**config.mk**
```make
export PLATFORM = asap7
export DESIGN_NAME = wb_write_queue
export DESIGN_NICKNAME = d
export VERILOG_FILES = /design/src/rtl/wb_write_queue.sv
export SDC_FILE = /design/constraint.sdc
export NUM_CORES = 1
export LEC_CHECK = 0
export ABC_AREA = 0
export ABC_CLOCK_PERIOD_IN_PS = 750
export BUFFER_PORTS_ARGS = -buffer_cell BUFx4_ASAP7_75t_R
export CAP_MARGIN = 20
export CORE_UTILIZATION = 50
export CORNER = WC
export DETAILED_ROUTE_END_ITERATION = 12
export GPL_ROUTABILITY_DRIVEN = 0
export GPL_TIMING_DRIVEN = 0
export PLACE_DENSITY = 0.7
export SYNTH_ARGS = -nofsm -noshare
export SYNTH_HDL_FRONTEND = slang
export SYNTH_SLANG_ARGS = --single-unit
```
**constraint.sdc**
```tcl
# times in ps, capacitances in fF
create_clock -name clk -period 750 [get_ports clk]
set_input_delay 0 -clock clk [delete_from_list [all_inputs] [get_ports clk]]
set_output_delay 0 -clock clk [all_outputs]
set_load 0.5 [all_outputs]
```
**src/rtl/wb_write_queue.sv**
```systemverilog
// Writeback write queue: buffers register-write requests and drains one per cycle into the register bank.
// Optional build macro WBQ_XZR_DROP_EN: writes to register 31 are accepted but silently discarded.
module wb_write_queue #(
    parameter int DEPTH = 4,
    parameter int n     = 63,
    parameter int AW    = 2
) (
    input  logic          clk,
    input  logic          rst,
    input  logic          in_valid,
    output logic          in_ready,
    input  logic [4:0]    in_reg,
    input  logic [n:0]    in_data,
    input  logic          wb_stall,
    output logic          RegWrite,
    output logic [4:0]    WriteRegister,
    output logic [n:0]    WriteData,
    input  logic [4:0]    fwd_reg,
    output logic          fwd_hit,
    output logic [n:0]    fwd_data,
    output logic [AW:0]   q_count
);

    localparam logic [AW:0] FULL_COUNT = (AW+1)'(DEPTH);
    localparam logic [4:0]  XZR        = 5'd31;

    logic [4:0]    r_regQ  [DEPTH];
    logic [n:0]    r_dataQ [DEPTH];
    logic [AW-1:0] r_wrPtr;
    logic [AW-1:0] r_rdPtr;
    logic [AW:0]   r_count;
    logic          r_regWrite;
    logic [4:0]    r_writeRegister;
    logic [n:0]    r_writeData;

    logic          w_push;
    logic          w_store;
    logic          w_pop;
    logic          w_fwdHit;
    logic [n:0]    w_fwdData;

    assign in_ready = (r_count < FULL_COUNT);
    assign w_push   = in_valid && in_ready;
    assign w_pop    = (r_count != '0) && !wb_stall;

`ifdef WBQ_XZR_DROP_EN
    assign w_store  = w_push && (in_reg != XZR);
`else
    assign w_store  = w_push;
`endif

    // Entry storage carries no reset: validity is tracked purely by the count.
    always_ff @(posedge clk) begin
        if (w_store) begin
            r_regQ[r_wrPtr]  <= in_reg;
            r_dataQ[r_wrPtr] <= in_data;
        end
    end

    always_ff @(posedge clk or posedge rst) begin
        if (rst) begin
            r_wrPtr <= '0;
            r_rdPtr <= '0;
            r_count <= '0;
        end else begin
            if (w_store) begin
                r_wrPtr <= r_wrPtr + 1'b1;
            end
            if (w_pop) begin
                r_rdPtr <= r_rdPtr + 1'b1;
            end
            case ({w_store, w_pop})
                2'b10:   r_count <= r_count + 1'b1;
                2'b01:   r_count <= r_count - 1'b1;
                default: r_count <= r_count;
            endcase
        end
    end

    // Output stage feeding the bank; index and data hold when nothing is popped.
    always_ff @(posedge clk or posedge rst) begin
        if (rst) begin
            r_regWrite      <= 1'b0;
            r_writeRegister <= '0;
            r_writeData     <= '0;
        end else if (w_pop) begin
            r_regWrite      <= 1'b1;
            r_writeRegister <= r_regQ[r_rdPtr];
            r_writeData     <= r_dataQ[r_rdPtr];
        end else begin
            r_regWrite      <= 1'b0;
        end
    end

    // Scan oldest to youngest so that a later match overrides an earlier one.
    always_comb begin
        logic [AW-1:0] slot;
        w_fwdHit  = 1'b0;
        w_fwdData = '0;
        slot      = '0;
        if (r_regWrite && (r_writeRegister == fwd_reg)) begin
            w_fwdHit  = 1'b1;
            w_fwdData = r_writeData;
        end
        for (int i = 0; i < DEPTH; i++) begin
            slot = r_rdPtr + i[AW-1:0];
            if ((i[AW:0] < r_count) && (r_regQ[slot] == fwd_reg)) begin
                w_fwdHit  = 1'b1;
                w_fwdData = r_dataQ[slot];
            end
        end
`ifdef WBQ_XZR_DROP_EN
        if (fwd_reg == XZR) begin
            w_fwdHit  = 1'b0;
            w_fwdData = '0;
        end
`endif
    end

    assign RegWrite      = r_regWrite;
    assign WriteRegister = r_writeRegister;
    assign WriteData     = r_writeData;
    assign fwd_hit       = w_fwdHit;
    assign fwd_data      = w_fwdData;
    assign q_count       = r_count;

endmodule

```
**asap7_excerpts/config.mk**
```make
# Some lines of asap7/config.mk
# The design's config.mk overrides what is set with ?=.
export DONT_USE_CELLS          = *x1p*_ASAP7* *xp*_ASAP7*
export DONT_USE_CELLS          += SDF* ICG*
export PLACE_DENSITY ?= 0.60
export MIN_ROUTING_LAYER       ?= M2
export MIN_CLK_ROUTING_LAYER   ?= M4
export MAX_ROUTING_LAYER       ?= M7
```
**asap7_excerpts/tech.lef**
```lef
# Some lines of asap7/lef/asap7_tech_1x_201209.lef
LAYER M2
  TYPE ROUTING ;
  DIRECTION HORIZONTAL ;
  WIDTH 0.018 ;
  PITCH 0.045 0.036 ;
END M2
LAYER M3
  TYPE ROUTING ;
  DIRECTION VERTICAL ;
  PITCH 0.036 ;
  WIDTH 0.018 ;
END M3
LAYER M4
  TYPE ROUTING ;
  DIRECTION HORIZONTAL ;
  PITCH 0.048 ;
  WIDTH 0.024 ;
END M4
LAYER M5
  TYPE ROUTING ;
  DIRECTION VERTICAL ;
  PITCH 0.048 ;
  WIDTH 0.024 ;
END M5
LAYER M6
  TYPE ROUTING ;
  DIRECTION HORIZONTAL ;
  PITCH 0.064 ;
  WIDTH 0.032 ;
END M6
LAYER M7
  TYPE ROUTING ;
  DIRECTION VERTICAL ;
  PITCH 0.064 ;
  WIDTH 0.032 ;
  TYPE ROUTING ;
  DIRECTION VERTICAL ;
END M7
# Some lines of asap7/lef/asap7sc7p5t_28_R_1x_220121a.lef
SITE asap7sc7p5t
  CLASS CORE ;
  SIZE 0.054 BY 0.270 ;
END asap7sc7p5t
```
**asap7_excerpts/setRC.tcl**
```tcl
# Some lines of asap7/setRC.tcl
# kohm/um and fF/um, for estimates until the routed wires are extracted.
set_layer_rc -layer M2 -resistance 4.62311E-02 -capacitance 1.84542E-01
set_layer_rc -layer M3 -resistance 3.63251E-02 -capacitance 1.53955E-01
set_layer_rc -layer M4 -resistance 2.03083E-02 -capacitance 1.89434E-01
set_layer_rc -layer M5 -resistance 1.93005E-02 -capacitance 1.71593E-01
set_layer_rc -layer M6 -resistance 1.18619E-02 -capacitance 1.76146E-01
set_layer_rc -layer M7 -resistance 1.25311E-02 -capacitance 1.47030E-01
set_wire_rc -signal -resistance 3.23151E-02 -capacitance 1.73323E-01
set_wire_rc -clock -resistance 5.13971E-02 -capacitance 1.44549E-01
```
**asap7_excerpts/cells.lib**
```liberty
/* Parts of the Liberty data used for synthesis and timing (excerpt, values as in the source). It
   holds, for a selection of cell families, the type with the most total area after synthesis (run
   1). Some cells of the worst setup path after layout (run 1) are included. Some of that path's
   arcs have their delay table, with only the index points near the path's slews and loads. Where
   several tables fit an arc's edges, the slowest sets its delay; tables that set no delay on this
   path are left out. All files have the units and conditions of the first. Everything else is left
   out. */
/* asap7/lib/NLDM/asap7sc7p5t_AO_RVT_SS_nldm_211120.lib.gz */
library (asap7sc7p5t_AO_RVT_SS_nldm_211120) {
  delay_model : table_lookup;
  capacitive_load_unit (1,ff);
  leakage_power_unit : "1pW";
  time_unit : "1ps";
  voltage_unit : "1V";
  input_threshold_pct_fall : 50;
  input_threshold_pct_rise : 50;
  nom_temperature : 100;
  nom_voltage : 0.63;
  output_threshold_pct_fall : 50;
  output_threshold_pct_rise : 50;
  slew_lower_threshold_pct_fall : 10;
  slew_lower_threshold_pct_rise : 10;
  slew_upper_threshold_pct_fall : 90;
  slew_upper_threshold_pct_rise : 90;
  operating_conditions (PVT_0P63V_100C) {
    process : 1;
    temperature : 100;
    voltage : 0.63;
  }
  lu_table_template (delay_template_7x7_x1) {
    variable_1 : input_net_transition;
    variable_2 : total_output_net_capacitance;
  }
  cell (AO21x1_ASAP7_75t_R) {
    area : 0.08748;
    leakage_power () {
      value : 1595.57;
    }
    pin (Y) {
      direction : output;
      function : "(A1 * A2) + (B)";
      max_capacitance : 46.08;
    }
    pin (A1) {
      direction : input;
      capacitance : 0.514506;
    }
    pin (A2) {
      direction : input;
      capacitance : 0.528252;
    }
    pin (B) {
      direction : input;
      capacitance : 0.529141;
    }
  }
  cell (AO22x1_ASAP7_75t_R) {
    area : 0.13122;
    pin (Y) {
      direction : output;
      function : "(A1 * A2) + (B1 * B2)";
      max_capacitance : 46.08;
      timing () {
        related_pin : "A1";
        timing_sense : positive_unate;
        timing_type : combinational;
        when : "(A2 * !B1 * B2)";
        cell_fall (delay_template_7x7_x1) {
          index_1 ("20, 40");
          index_2 ("0.72, 1.44, 2.88");
          values ( \
            "41.819, 46.8883, 55.3609", \
            "46.8171, 51.878, 60.3474" \
          );
        }
      }
    }
    pin (A1) {
      direction : input;
      capacitance : 0.347415;
    }
    pin (A2) {
      direction : input;
      capacitance : 0.380679;
    }
    pin (B1) {
      direction : input;
      capacitance : 0.36981;
    }
    pin (B2) {
      direction : input;
      capacitance : 0.395381;
    }
  }
}
/* asap7/lib/NLDM/asap7sc7p5t_INVBUF_RVT_SS_nldm_220122.lib.gz */
library (asap7sc7p5t_INVBUF_RVT_SS_nldm_211120) {
  lu_table_template (delay_template_7x7_x1) {
    variable_1 : input_net_transition;
    variable_2 : total_output_net_capacitance;
  }
  cell (BUFx6f_ASAP7_75t_R) {
    area : 0.1458;
    pin (Y) {
      direction : output;
      function : "A";
      max_capacitance : 184.32;
      timing () {
        related_pin : "A";
        timing_sense : positive_unate;
        timing_type : combinational;
        cell_fall (delay_template_7x7_x1) {
          index_1 ("20, 40, 80, 160");
          index_2 ("2.88, 5.76, 11.52");
          values ( \
            "28.8082, 32.1925, 37.8381", \
            "35.6888, 39.0962, 44.7122", \
            "45.8207, 49.4843, 55.4354", \
            "59.1864, 63.2342, 69.599" \
          );
        }
      }
    }
    pin (A) {
      direction : input;
      capacitance : 1.11924;
    }
  }
}
/* asap7/lib/NLDM/asap7sc7p5t_OA_RVT_SS_nldm_211120.lib.gz */
library (asap7sc7p5t_OA_RVT_SS_nldm_211120) {
  lu_table_template (delay_template_7x7_x1) {
    variable_1 : input_net_transition;
    variable_2 : total_output_net_capacitance;
  }
  cell (OA21x2_ASAP7_75t_R) {
    area : 0.10206;
    pin (Y) {
      direction : output;
      function : "(A1 * B) + (A2 * B)";
      max_capacitance : 92.16;
      timing () {
        related_pin : "A2";
        timing_sense : positive_unate;
        timing_type : combinational;
        cell_fall (delay_template_7x7_x1) {
          index_1 ("20, 40");
          index_2 ("11.52, 23.04");
          values ( \
            "69.3836, 97.8438", \
            "75.3019, 103.77" \
          );
        }
      }
    }
    pin (A1) {
      direction : input;
      capacitance : 0.513005;
    }
    pin (A2) {
      direction : input;
      capacitance : 0.542924;
    }
    pin (B) {
      direction : input;
      capacitance : 0.531608;
    }
  }
}
/* asap7/lib/NLDM/asap7sc7p5t_SEQ_RVT_SS_nldm_220123.lib */
library (asap7sc7p5t_SEQ_RVT_SS_nldm_220123) {
  lu_table_template (delay_template_7x7) {
    variable_1 : input_net_transition;
    variable_2 : total_output_net_capacitance;
  }
  cell (DFFASRHQNx1_ASAP7_75t_R) {
    area : 0.37908;
    pin (QN) {
      direction : output;
      function : "IQN";
      max_capacitance : 46.08;
      timing () {
        related_pin : "CLK";
        timing_sense : non_unate;
        timing_type : rising_edge;
        cell_fall (delay_template_7x7) {
          index_1 ("20, 40");
          index_2 ("2.88, 5.76, 11.52");
          values ( \
            "109.433, 129.978, 162.66", \
            "116.347, 136.878, 169.595" \
          );
        }
      }
    }
    pin (CLK) {
      direction : input;
      capacitance : 0.433982;
    }
    pin (D) {
      direction : input;
      capacitance : 0.527811;
    }
    pin (RESETN) {
      direction : input;
      capacitance : 0.704025;
    }
    pin (SETN) {
      direction : input;
      capacitance : 1.02641;
    }
    ff (IQN,IQNN) {
      clear : "!SETN";
      clocked_on : "CLK";
      next_state : "!D";
      preset : "!RESETN";
    }
  }
  cell (DFFHQNx1_ASAP7_75t_R) {
    area : 0.2916;
    leakage_power () {
      value : 3148.24;
    }
    pin (QN) {
      direction : output;
      function : "IQN";
      max_capacitance : 46.08;
    }
    pin (CLK) {
      direction : input;
      capacitance : 0.446638;
    }
    pin (D) {
      direction : input;
      capacitance : 0.524726;
    }
    ff (IQN,IQNN) {
      clocked_on : "CLK";
      next_state : "!D";
    }
  }
}
/* asap7/lib/NLDM/asap7sc7p5t_SIMPLE_RVT_SS_nldm_211120.lib.gz */
library (asap7sc7p5t_SIMPLE_RVT_SS_nldm_211120) {
  lu_table_template (delay_template_7x7_x1) {
    variable_1 : input_net_transition;
    variable_2 : total_output_net_capacitance;
  }
  cell (NOR2x1_ASAP7_75t_R) {
    area : 0.08748;
    leakage_power () {
      value : 1352.53;
    }
    pin (Y) {
      direction : output;
      function : "(!A * !B)";
      max_capacitance : 46.08;
    }
    pin (A) {
      direction : input;
      capacitance : 0.940205;
    }
    pin (B) {
      direction : input;
      capacitance : 0.955654;
    }
  }
  cell (OR5x1_ASAP7_75t_R) {
    area : 0.11664;
    pin (Y) {
      direction : output;
      function : "(A) + (B) + (C) + (D) + (E)";
      max_capacitance : 46.08;
      timing () {
        related_pin : "C";
        timing_sense : positive_unate;
        timing_type : combinational;
        cell_fall (delay_template_7x7_x1) {
          index_1 ("5, 10, 20, 40");
          index_2 ("0.72, 1.44, 2.88");
          values ( \
            "67.2311, 74.3255, 85.5181", \
            "68.2751, 75.3588, 86.5638", \
            "70.1291, 77.1945, 88.3659", \
            "73.5133, 80.5999, 91.7795" \
          );
        }
      }
    }
    pin (A) {
      direction : input;
      capacitance : 0.483058;
    }
    pin (B) {
      direction : input;
      capacitance : 0.434739;
    }
    pin (C) {
      direction : input;
      capacitance : 0.433194;
    }
    pin (D) {
      direction : input;
      capacitance : 0.434474;
    }
    pin (E) {
      direction : input;
      capacitance : 0.47167;
    }
  }
}
```
# [Use of the excerpt's cells after synthesis (run 1)]
[synth_cells_by_type] cell="DFFHQNx1" n=276 total_area_um2=80.482
[synth_cells_by_type] cell="AO21x1" n=647 total_area_um2=56.600
[synth_cells_by_type] cell="NOR2x1" n=424 total_area_um2=37.092
[synth_cells_by_type] cell="DFFASRHQNx1" n=77 total_area_um2=29.189
[synth_cells_by_type] cell="OA21x2" n=224 total_area_um2=22.861
[synth_cells_by_type] cell="BUFx6f" n=8 total_area_um2=1.166
[synth_cells_by_type] cell="OR5x1" n=2 total_area_um2=0.233
[synth_cells_by_type] cell="AO22x1" n=1 total_area_um2=0.131
[synth_cells_by_type] cell="types not in the excerpt (27)" n=1333 total_area_um2=121.043
[synth_cells_by_type] cell="all cells" n=2992 total_area_um2=348.797

# [Cell delays on the worst setup path of the routed design (run 1)]
# Loads are pin plus wire capacitance. Wire resistance can move a delay away from a plain table lookup.
[layout_launch] path_kind="flip-flop to output port" launch_clk_at_ps=136.3
[layout_arcs] cell="DFFASRHQNx1" pins="CLK -> QN" edge_in_out="rise -> fall" wire_delay_in_ps=0.0 input_slew_ps=24.3 output_load_fF=3.27 arc_delay_ps=113.6 out_arrival_ps=249.9
[layout_arcs] cell="BUFx6f" pins="A -> Y" edge_in_out="fall -> fall" wire_delay_in_ps=0.1 input_slew_ps=64.5 output_load_fF=6.68 arc_delay_ps=46.2 out_arrival_ps=296.2
[layout_arcs] cell="AND2x4" pins="A -> Y" edge_in_out="fall -> fall" wire_delay_in_ps=0.4 input_slew_ps=20.7 output_load_fF=0.65 arc_delay_ps=30.5 out_arrival_ps=327.1
[layout_arcs] cell="AO21x2" pins="B -> Y" edge_in_out="fall -> fall" wire_delay_in_ps=0.1 input_slew_ps=10.8 output_load_fF=2.82 arc_delay_ps=44.8 out_arrival_ps=371.9
[layout_arcs] cell="AO22x1" pins="A1 -> Y" edge_in_out="fall -> fall" wire_delay_in_ps=0.6 input_slew_ps=26.0 output_load_fF=0.58 arc_delay_ps=42.3 out_arrival_ps=414.8
[layout_arcs] cell="OR5x1" pins="C -> Y" edge_in_out="fall -> fall" wire_delay_in_ps=0.0 input_slew_ps=16.0 output_load_fF=1.53 arc_delay_ps=77.1 out_arrival_ps=491.9
[layout_arcs] cell="OR3x1" pins="B -> Y" edge_in_out="fall -> fall" wire_delay_in_ps=0.1 input_slew_ps=35.1 output_load_fF=1.29 arc_delay_ps=53.3 out_arrival_ps=545.3
[layout_arcs] cell="OA21x2" pins="A2 -> Y" edge_in_out="fall -> fall" wire_delay_in_ps=0.1 input_slew_ps=24.6 output_load_fF=14.70 arc_delay_ps=76.2 out_arrival_ps=621.6
[layout_arcs] cell="BUFx6f" pins="A -> Y" edge_in_out="fall -> fall" wire_delay_in_ps=3.8 input_slew_ps=89.7 output_load_fF=4.09 arc_delay_ps=48.9 out_arrival_ps=674.4
[layout_arcs] cell="AO32x1" pins="B1 -> Y" edge_in_out="fall -> fall" wire_delay_in_ps=0.4 input_slew_ps=17.8 output_load_fF=0.88 arc_delay_ps=46.8 out_arrival_ps=721.6
[layout_arcs] cell="AO21x2" pins="B -> Y" edge_in_out="fall -> fall" wire_delay_in_ps=0.1 input_slew_ps=19.9 output_load_fF=2.99 arc_delay_ps=47.6 out_arrival_ps=769.2
[layout_arcs] cell="BUFx6f" pins="A -> Y" edge_in_out="fall -> fall" wire_delay_in_ps=0.6 input_slew_ps=26.0 output_load_fF=0.84 arc_delay_ps=28.5 out_arrival_ps=798.3
[layout_capture] arrival_time_ps=798.4 required_time_ps=750.0 slack_ps=-48.4

==> impl_results.md, run 1 <==
- Reg2reg start: r_rdPtr[0]
- Layout Nets: 3791
- CTS tree: done
- Status: finished, violations left
- Max-slew violations: 0
- Initial Util: 50.5%
- Clock transition at path regs: 24 ps
- TritonRoute pass-1 iters: 4
- Period minus WS final: around 800 ps
- WS Path Type: reg2out
- Most frequent cells in the layout: AO21x1 (641), BUFx2 (592), NOR2x1 (422), DFFHQNx1 (276), NAND2x1 (271)
- Total track usage: 16.8%
- Number of global-route vias before repair: 29000
- Commonest non-fill, non-tap cell in the layout: AO21x1
- Number of port buffers: ~210
- Final setup margin: -48.4 ps
- HP Class: in2reg
- RSZ-0062 raised after global routing: yes
- Peak supply drop: 3.91 mV
- Final setup fails: 65
- Tot Pwr: approximately 4.3 mW
- Count of cell types in the netlist: 35
- Largest family of logic cells by synthesized area: compound AO/OA/AOI/OAI gates
- Syn Area/Cell: 0.117 sq um
- Compound-Gate Fraction of Synth Area: 37.5%
- Longest Clk Path Bufs: 3
- Via count: around 33000
- Largest net degree at the start of global routing: 32
- Seq cells post-synth: 353
- Global-route wire length before repair: 16800 um
- CTS Root Cell: BUFx8
- Count of final hold-check violations: 0
- CTS Buf Count: 22
- Simple-gate share of the synthesized area: 21.4%
- Xor-xnor portion of the synthesized cell area: 0.874%
- ANT cells: 0
- I/O pins: 217
- Layout area overhead: 23.2%
- Num rows: 97
- Seq/Total Area, Yosys: 31.4%
- Die X-Extent: 28.4 um
- Crit path from: r_rdPtr[0]
- Arr. time, crit path: 798 ps
- Leakage: between 5000 and 6000 nW
- WL final: 11900 um
- Core footprint: about 690 sq um
- Critical Path Sink Type: output pin
- Setup TNS: -2516 ps
- Fraction of the mapped netlist area in adder cells: 0%
- Die Y-Extent: 28.4 um
- Post-Synthesis Cells: 2992
- DP HPWL: 8220 um
- Failing checks: negative setup slack
- Tightest Pin Transition: 156 ps
- Max Cap Viol: 0
- Hold path start: wb_stall
- Pre-CTS setup slack: 35.7 ps
- Skew-Pair Late Insertion Delay: 138 ps
- Area of the mapped netlist: around 350 sq um
- Grt ovf: 0
- Die ar.: 807 sq um
- Async S/R FF share, synth: 21.8%
- DRT iter0 DRCs: 760
- Routed Antenna Nets: 0
- Final setup skew: 12.6 ps
- CTS H-Tree Depth: 1
- Pwr Density: roughly 10000 mW/mm^2
- Number of vias per cell: a little over 8
- Critical path peak fanout: 7
- Share of cells above drive strength 1: 40.4%
- Prevailing post-synth register cell: DFFHQNx1
- Synth warn: 1
- Filler cell count: 3679
- FMAX: 1250 MHz
- Clock sink total: 353
- Final worst path period share: 106%
- Worst Path Required: 750 ps
- Drt wl/cell: 2.99 um
- Remaining DRCs: 0
- Setup crit start kind: register
- Max-slew headroom: 51.2%
==> state kept, by name, summed over array words and instances, names as in the netlist <==
| name | cells |
|---|---|
| WriteData | 64 |
| RegWrite | 1 |
| q_count | 3 |
| r_rdPtr | 2 |
| r_dataQ | 256 |
| r_regQ | 20 |
| r_wrPtr | 2 |
| WriteRegister | 5 |
==> final timing paths <==
path	to	slack [ps]	cells past startpoint
max in group asynchronous	WriteData[22]	635	7
max	fwd_data[0]	-48	11
min reg2reg	WriteRegister[3]	99	1
min	RegWrite	17	6
min in group asynchronous	WriteData[1]	21	7
max reg2reg	WriteData[19]	152	9
==> through the flow <==
step	area [sq um]	cells	hold WS [ps]	util [%]
after CTS	426	3955	11.5	61.7
final	430	3972	16.7	62.3
after floorplan	352	3068	12.7	-
after global routing	430	3972	12.0	62.3
after global placement	381	3522	54.0	55.2
after detailed placement	381	3524	39.1	55.3
==> layout make-up <==
cell class	instances	area, sq um	area share (%)
multi-input cells	2143	210	48.8
flip-flops and latches	353	110	25.5
repair buffers	618	56.0	13.0
plain buffers	276	24.0	5.59
inverters	222	9.84	2.29
clock buffers	36	9.77	2.27
well taps	243	7.09	1.65
tie cells	77	3.37	0.784
clock inverters	4	0.408	0.0950
==> routing by layer <==
layer | vias up | share of wire [%] | wire, um | global-route usage, %
M7 | - | 0 | 0 | 0
M6 | 0 | 0.12 | 14 | 0
M5 | 21 | 3.3 | 396 | 3.14
M4 | 437 | 15 | 1800 | 4.37
M3 | 3192 | 49 | 5820 | 36.0
M2 | 17600 | 32 | 3820 | 38.1
M1 | 11600 | - | - | -
==> power breakdown <==
part           switching [mW]  total, mW  internal, mW
Combinational            1.33       2.85          1.51
Sequential              0.231       1.09         0.856
Clock                   0.166      0.384         0.218
==> critical path, stage by stage (launching register included) <==
cell	delay, ps
DFFASRHQNx1	114
BUFx6f	46
AND2x4	30
AO21x2	45
AO22x1	42
OR5x1	77
OR3x1	53
OA21x2	76
BUFx6f	49
AO32x1	47
AO21x2	48
BUFx6f	28
==> cell usage after synthesis (3+ instances only) <==
cell,instances,area (sq um)
OA21x2,224,22.9
INVx1,220,9.62
AND4x1,7,0.714
OR2x2,6,0.525
AO221x1,53,7.73
AO21x1,647,56.6
DFFHQNx1,276,80.5
BUFx2,255,18.6
AOI21x1,25,2.92
DFFASRHQNx1,77,29.2
NAND2x1,276,24.1
AND3x1,16,1.40
BUFx3,13,1.14
XNOR2x2,17,2.73
AND2x2,96,8.40
OAI21x1,12,1.40
NOR2x1,424,37.1
BUFx6f,8,1.17
AOI211x1,54,9.45
AOI22x1,3,0.437
OA211x2,153,17.8
OR3x1,12,1.05
AO32x1,51,5.95
AO21x2,51,5.21
==> timing repair <==
item | CTS | global route
gates cloned | 12 | 5
resized for setup | 202 | 85
endpoints found under the setup margin | 65 | 65
hold buffers | 358 | 0
pin swaps | 34 | 67
setup buffers | 21 | 13
hold endpoints to repair | 363 | 0
==> cell families (layout without fill, tap and decap cells) <==
family / after synthesis / count (layout)
compound gates: 1275 / 1276
buf+inv: 498 / 1156
xor+xnor: 19 / 19
flops: 353 / 353
other cells: 1 / 77
simple gates: 846 / 848
No activity file was read; power rests on OpenSTA's default activity.
==> run 2: changes to the inputs <==
--- a/config.mk
+++ b/config.mk
@@ -9,12 +9,12 @@
 export ABC_CLOCK_PERIOD_IN_PS = 750
 export BUFFER_PORTS_ARGS = -buffer_cell BUFx4_ASAP7_75t_R
 export CAP_MARGIN = 20
-export CORE_UTILIZATION = 50
+export CORE_UTILIZATION = 31
 export CORNER = WC
 export DETAILED_ROUTE_END_ITERATION = 12
 export GPL_ROUTABILITY_DRIVEN = 0
 export GPL_TIMING_DRIVEN = 0
-export PLACE_DENSITY = 0.7
+export SKIP_CTS_REPAIR_TIMING = 1
 export SYNTH_ARGS = -nofsm -noshare
 export SYNTH_HDL_FRONTEND = slang
 export SYNTH_SLANG_ARGS = --single-unit
==> run 2 against run 1 <==
Effect of this change:
- the run still ends with negative setup slack unresolved
- maximum frequency decreased by 1.4%
- register-to-register slack got worse by 5 ps
- clock power decreased by 5.5%
- clock skew decreased by 0.73 ps
- global-route usage decreased by 5.8 points
- die area increased by 56%
- sequential power about the same
- largest cell class unchanged
- highest routed layer unchanged
==> impl_results.md, run 2 (synthesis gave the netlist of run 1 again) <==
- Internal power: 2.51 mW (-2.8%)
- Number of global-route vias before repair: 25800 (-11%)
- Count of final hold-check violations: 0 (unchanged)
- Failing checks: negative setup slack
- Filler cell count: 5862 (+59%)
- Status: finished, violations left
- FMAX: 1230 MHz (-1.4%)
- Num rows: 123 (+27%)
- Layout Nets: 3775 (-0.42%)
- Final setup skew: 11.9 ps (-0.733 ps)
- Remaining DRCs: 0 (unchanged)
- HP Class: in2reg
- Max-slew headroom: 61.5% (+10 points)
- I/O pins: 217 (unchanged)
- Clock group share of total power: 8.6% (-0.3 points)
- Peak supply drop: 2.87 mV (-27%)
- Skew-Pair Late Insertion Delay: 139 ps (about the same)
- DP HPWL: 9000 um (+9.5%)
- Arr. time, crit path: 810 ps (+12 ps)
- Initial Util: 31.4% (-19 points)
- Via count: 31700 (-3.5%)
- Total track usage: 11.0% (-5.8 points)
- Period minus WS final: 810 ps (+11.7 ps)
- Finished Cell Area: 427 sq um (-0.70%)
- Tightest Pin Transition: 123 ps (-33.0 ps)
- Largest net degree at the start of global routing: 30 (-6.3%)
- Clock transition at path regs: 23 ps (about the same)
- Layout area overhead: 22.4%
- Share of cells above drive strength 1: 40.0% (-0.34 points)
- Reg power frac: 25.7% (+0.5 points)
- Critical Path Sink Type: output pin
- Combinational fraction of design power: 65.7% (-0.2 points)
- Grt ovf: 0 (unchanged)
- Tot Pwr: 4.22 mW (-2.2%)
- Global-route wire length before repair: 16800 um (+0.26%)
- Final setup margin: -60.1 ps (-11.7 ps)
- Clock sink total: 353 (unchanged)
- CTS H-Tree Depth: 1 (unchanged)
- Post-placement cell area: 384 sq um (+0.57%)
- ANT cells: 0 (unchanged)
- CTS tree: done
- Max reg flops: 256 (unchanged)
- Drt wl/cell: 3.09 um (+3.5%)
- Pre-CTS setup slack: 15.9 ps (-19.8 ps)
- Setup crit start kind: register
- CTS Root Cell: BUFx8
- Worst Path Required: 750 ps (about the same)
- Final setup fails: 65 (unchanged)
- Die Y-Extent: 35.5 um (+25%)
- CTS Buf Count: 23 (+4.5%)
- Sw Share: 40.5% (+0.36 points)
- Routed Antenna Nets: 0 (unchanged)
- Commonest non-fill, non-tap cell in the layout: AO21x1
- Number of port buffers: 211 (unchanged)
- WS Path Type: reg2out
- Pwr Density: 9890 mW/mm^2 (-1.5%)
- DRT iter0 DRCs: 594 (-22%)
- Final worst path period share: 108% (+1.6 points)
- Leakage: 5120 nW (-3.6%)
- Core footprint: 0.00111 sq mm (+61%)
- Largest Register: r_dataQ
- WL final: 12400 um (+4.8%)
- Number of vias per cell: 7.89 (-4.7%)
- Critical path peak fanout: 10 (+3)
- Die X-Extent: 35.5 um (+25%)
- TritonRoute pass-1 iters: 5 (+1)
- RSZ-0062 raised after global routing: yes
- Seq. cell area: 110 sq um (unchanged)
- Longest Clk Path Bufs: 3 (unchanged)
- Die ar.: 0.00126 sq mm (+56%)
- Max Cap Viol: 0 (unchanged)
- Max-slew violations: 0 (unchanged)
- Multi-input logic area: 209 sq um (-0.27%)
- NetSw: 1.71 mW (-1.4%)
- Most frequent cells in the layout: AO21x1 (640), BUFx2 (577), NOR2x1 (422), DFFHQNx1 (276), NAND2x1 (274)
-- run 2: cell types whose count changed in the layout (fill, tap and decap cells not counted), sizes merged --
cell	delta
CKINVDC	+2
BUF	-17
OA21	-1
-- run 2: final timing paths --
kind                               start                to  slack [ps]  cells past startpoint
max                           r_rdPtr[0]      fwd_data[63]         -60                     12
min                          in_data[23]    r_dataQ[0][23]           1                      5
max reg2reg                   r_rdPtr[0]     WriteData[50]         147                      9
min reg2reg                WriteData[39]     WriteData[39]         103                      2
max in group asynchronous            rst     WriteData[38]         592                      9
min in group asynchronous            rst  WriteRegister[1]          14                      7
-- run 2: layer usage --
metal | routed length, um | GRT usage (%) | vias to the layer above
M2 | 4880 | 27.0 | 17500
M3 | 5730 | 21.1 | 2371
M7 | 0 | 0 | -
M6 | 3 | 0 | 0
M4 | 1450 | 3.19 | 246
M5 | 352 | 2.50 | 4
M1 | - | - | 11600
-- run 2: area by class of cell --
class | count | area share, %
clock inverters | 6 | 0.219
tie cells | 77 | 0.789
well taps | 308 | 2.10
multi-input cells | 2142 | 49.0
plain buffers | 275 | 5.56
inverters | 222 | 2.30
repair buffers | 603 | 12.2
flip-flops and latches | 353 | 25.7
clock buffers | 35 | 2.09
-- run 2: power groups by stage --
stage | clock network, mW | registers [mW] | logic, mW
finish | 0.363 | 1.09 | 2.77
global route | 0.379 | 1.10 | 2.87
CTS | 0.366 | 1.08 | 2.61
detailed placement | 0 | 1.10 | 2.60
global placement | 0 | 1.10 | 2.59
floorplan | 0 | 1.06 | 2.04
-- run 2: per-stage QoR --
| step | utilization [%] | setup TNS, ps | instances | hold WS [ps] |
|---|---|---|---|---|
| finish | 38.4 | -3093 | 4021 | 0.965 |
| global route | 38.4 | -4336 | 4021 | 0.0964 |
| CTS | 35.4 | -7505 | 3631 | -127 |
| detailed placement | 34.5 | 0 | 3590 | 23.2 |
| global placement | 34.4 | 0 | 3587 | 54.5 |
| floorplan | - | 0 | 3068 | 12.7 |
-- run 2: worst max-delay path, stage by stage, from the launching register on --
cell	delay, ps
DFFASRHQNx1	116
BUFx6f	48
AND2x2	33
AO21x2	46
AO22x1	43
OR5x1	80
OR3x1	49
OA21x2	45
BUFx6f	36
BUFx6f	35
AO32x1	47
AO21x2	47
BUFx4	43
==> run 3: changes to the inputs <==
--- a/config.mk
+++ b/config.mk
@@ -7,13 +7,14 @@
 export LEC_CHECK = 0
 export ABC_AREA = 0
 export ABC_CLOCK_PERIOD_IN_PS = 750
-export BUFFER_PORTS_ARGS = -buffer_cell BUFx4_ASAP7_75t_R
+export BUFFER_PORTS_ARGS = -buffer_cell BUFx2_ASAP7_75t_R
 export CAP_MARGIN = 20
 export CORE_UTILIZATION = 31
 export CORNER = WC
 export DETAILED_ROUTE_END_ITERATION = 12
 export GPL_ROUTABILITY_DRIVEN = 0
 export GPL_TIMING_DRIVEN = 0
+export REMOVE_ABC_BUFFERS = 1
 export SKIP_CTS_REPAIR_TIMING = 1
 export SYNTH_ARGS = -nofsm -noshare
 export SYNTH_HDL_FRONTEND = slang
==> run 3 against run 2 <==
Effect of this change:
- via count shrank 5.5%
- setup slack worse by 140 ps
- the flow still finishes with violations (negative setup slack)
- combinational power increased by 4%
- clock skew grew 3.6 ps
- maximum frequency fell by 15%
- wire length down 23%
- non-clock buffer count is 167 higher
- highest routed layer is now M5
- final cell count grew 4.2%
- total power is 2.4% higher
- clock power grew 2%
- critical path depth rose by 11
==> impl_results.md, run 3 (synthesis gave the netlist of run 1 again) <==
- Status: finished, violations left
- Failing checks: negative setup slack
- Tightest Pin Transition: 140 ps (+17.2 ps)
- Num rows: 123 (unchanged)
- Layout Nets: 3943 (+4.5%)
- Peak supply drop: 3.69 mV (+29%)
- CP bufs+invs: 16 (+12)
- Remaining DRCs: 0 (unchanged)
- Critical Path Sink Type: output pin
- Max-slew violations: 0 (unchanged)
- Max stage delay cell, worst path: DFFASRHQNx1
- Via count: 30000 (-5.5%)
- Worst Path Required: 750 ps (about the same)
- Final setup margin: -203 ps (-143 ps)
- Max-slew headroom: 56.1% (-5.4 points)
- Skew-Pair Late Insertion Delay: 142 ps (+3 ps)
- Die X-Extent: 35.5 um (unchanged)
- Crit-path cells: BUFx3, BUFx6f, BUFx12f, BUFx12f, BUFx12f, BUFx12f, CKINVDCx16, BUFx16f, OA211x2, BUFx3, OAI21x1, AOI22x1, AND4x2, BUFx6f, BUFx12f, BUFx12f, BUFx12f, BUFx12f, BUFx12f, AO21x1, AO21x1, AO221x1, BUFx3
- Setup TNS: -10688 ps (-7595 ps)
- Pwr Density: 9370 mW/mm^2 (-5.2%)
- Global-route wire length before repair: 13100 um (-22%)
- Arr. time, crit path: 953 ps (+143 ps)
- Clock group share of total power: 8.6% (about the same)
- CTS H-Tree Depth: 1 (unchanged)
- Count of final hold-check violations: 0 (unchanged)
- CTS Buf Count: 24 (+4.3%)
- Core footprint: 0.00111 sq mm (unchanged)
- Final setup skew: 15.5 ps (+3.63 ps)
- Reg power frac: 24.8% (-0.9 points)
- Critical path peak fanout: 8 (-2)
- Drt wl/cell: 2.28 um (-26%)
- Number of port buffers: 216 (+2.4%)
- Longest Clk Path Bufs: 3 (unchanged)
- CTS Root Cell: BUFx8
- Largest net degree at the start of global routing: 67 (+120%)
- FMAX: 1050 MHz (-15%)
- RSZ-0062 raised after global routing: yes
- Tot Pwr: 4.32 mW (+2.4%)
- Setup crit start kind: register
- Grt ovf: 0 (unchanged)
- Max Cap Viol: 0 (unchanged)
- ANT cells: 0 (unchanged)
- CP peak stage delay: 90 ps (-27 ps)
- Combinational fraction of design power: 66.6% (+0.9 points)
- Routed Antenna Nets: 0 (unchanged)
- TritonRoute pass-1 iters: 4 (-1)
- Leakage: 6370 nW (+24%)
- HP Class: in2reg
- DP HPWL: 6570 um (-27%)
- Initial Util: 31.4% (unchanged)
- Total track usage: 8.03% (-3.0 points)
- Die ar.: 0.00126 sq mm (unchanged)
- WL final: 9540 um (-23%)
- Top cell family by delay on the critical path: buffers and inverters
- Clock sink total: 353 (unchanged)
- Final worst path period share: 127% (+19 points)
- Die Y-Extent: 35.5 um (unchanged)
- CTS tree: done
- Sw Share: 37.2% (-3.3 points)
- Number of vias per cell: 7.15 (-9.4%)
- Period minus WS final: 953 ps (+143 ps)
- Commonest non-fill, non-tap cell in the layout: BUFx2
- Layout area overhead: 32.2%
- Clock transition at path regs: 24 ps (about the same)
- NetSw: 1.61 mW (-5.9%)
- Most frequent cells in the layout: BUFx2 (726), AO21x1 (646), NOR2x1 (422), DFFHQNx1 (276), NAND2x1 (275)
- DRT iter0 DRCs: 480 (-19%)
- Final setup fails: 65 (unchanged)
- Number of global-route vias before repair: 24100 (-6.3%)
- I/O pins: 217 (unchanged)
- Crit-path most repeated cell: BUFx12f
- Max reg flops: 256 (unchanged)
- Largest Register: r_dataQ
- WS Path Type: reg2out
- Internal power: 2.71 mW (+8.0%)
- Share of cells above drive strength 1: 42.5% (+2.5 points)
[run 3: changes by cell type in the layout (fill, tap and decap cells not counted), moves of 4 or more]
| cell | previous run | this run |
|---|---|---|
| AO21x1 | 640 | 646 |
| BUFx2 | 577 | 726 |
| BUFx10 | 2 | 6 |
| BUFx12 | 0 | 8 |
| BUFx16f | 22 | 34 |
| BUFx4f | 25 | 15 |
| AO21x2 | 58 | 52 |
| BUFx3 | 40 | 32 |
| BUFx12f | 9 | 80 |
| BUFx4 | 200 | 3 |
| BUFx8 | 3 | 8 |
| BUFx6f | 33 | 169 |
[run 3: cell type report]
| cell class | count | area, sq um |
|---|---|---|
| Timing Repair inverter | 2 | 0.204 |
| Fill cell | 5442 | 651 |
| Tie cell | 77 | 3.37 |
| Timing Repair Buffer | 1045 | 110 |
| Inverter | 222 | 10.4 |
| Clock buffer | 37 | 9.21 |
| Clock inverter | 7 | 0.583 |
| Multi-Input combinational cell | 2140 | 209 |
| Sequential cell | 353 | 110 |
| Tap cell | 308 | 8.98 |
[run 3: through the flow]
step           instances  hold WS [ps]  util (%)  area [sq um]  setup WS (ps)
3_5_place_dp        3562          12.3      35.6           396           -287
6_report            4191          8.09      41.5           461           -203
3_3_place_gp        3316          45.5      32.0           356          -6158
4_1_cts             3606          -151      36.5           405           -445
5_1_grt             4191          1.34      41.5           461           -230
2_1_floorplan       2792          12.7         -           331          -4442
[run 3: final timing paths]
kind                                   from               end  slack (ps)  depth (start not counted)
setup / recovery                 r_rdPtr[1]      fwd_data[62]        -203                         23
hold / removal                  in_data[22]    r_dataQ[3][22]           8                          6
setup reg to reg                 r_rdPtr[0]      WriteData[0]          13                         16
hold reg to reg            WriteRegister[3]  WriteRegister[3]          93                          1
max in group asynchronous               rst     WriteData[20]         555                         10
min in group asynchronous               rst     WriteData[16]          25                          8
[run 3: metal layers]
metal / wire length (um) / global-route usage [%]
M7: 0 / 0
M6: 0 / 0
M5: 193 / 1.49
M4: 831 / 1.79
M3: 4870 / 17.1
M2: 3640 / 18.4
[run 3: worst min-delay path: stages]
cell    delay [ps]
BUFx2           24
BUFx2           28
BUFx2           28
BUFx2           27
BUFx2           31
AO21x1          33
[run 3: power groups by stage]
| stage | clock (mW) | combinational, mW | sequential (mW) |
|---|---|---|---|
| 2_1_floorplan | 0 | 1.52 | 1.11 |
| 3_3_place_gp | 0 | 1.71 | 1.12 |
| 3_5_place_dp | 0 | 2.58 | 1.09 |
| 4_1_cts | 0.379 | 2.59 | 1.07 |
| 5_1_grt | 0.394 | 3.02 | 1.09 |
| 6_report | 0.372 | 2.88 | 1.07 |
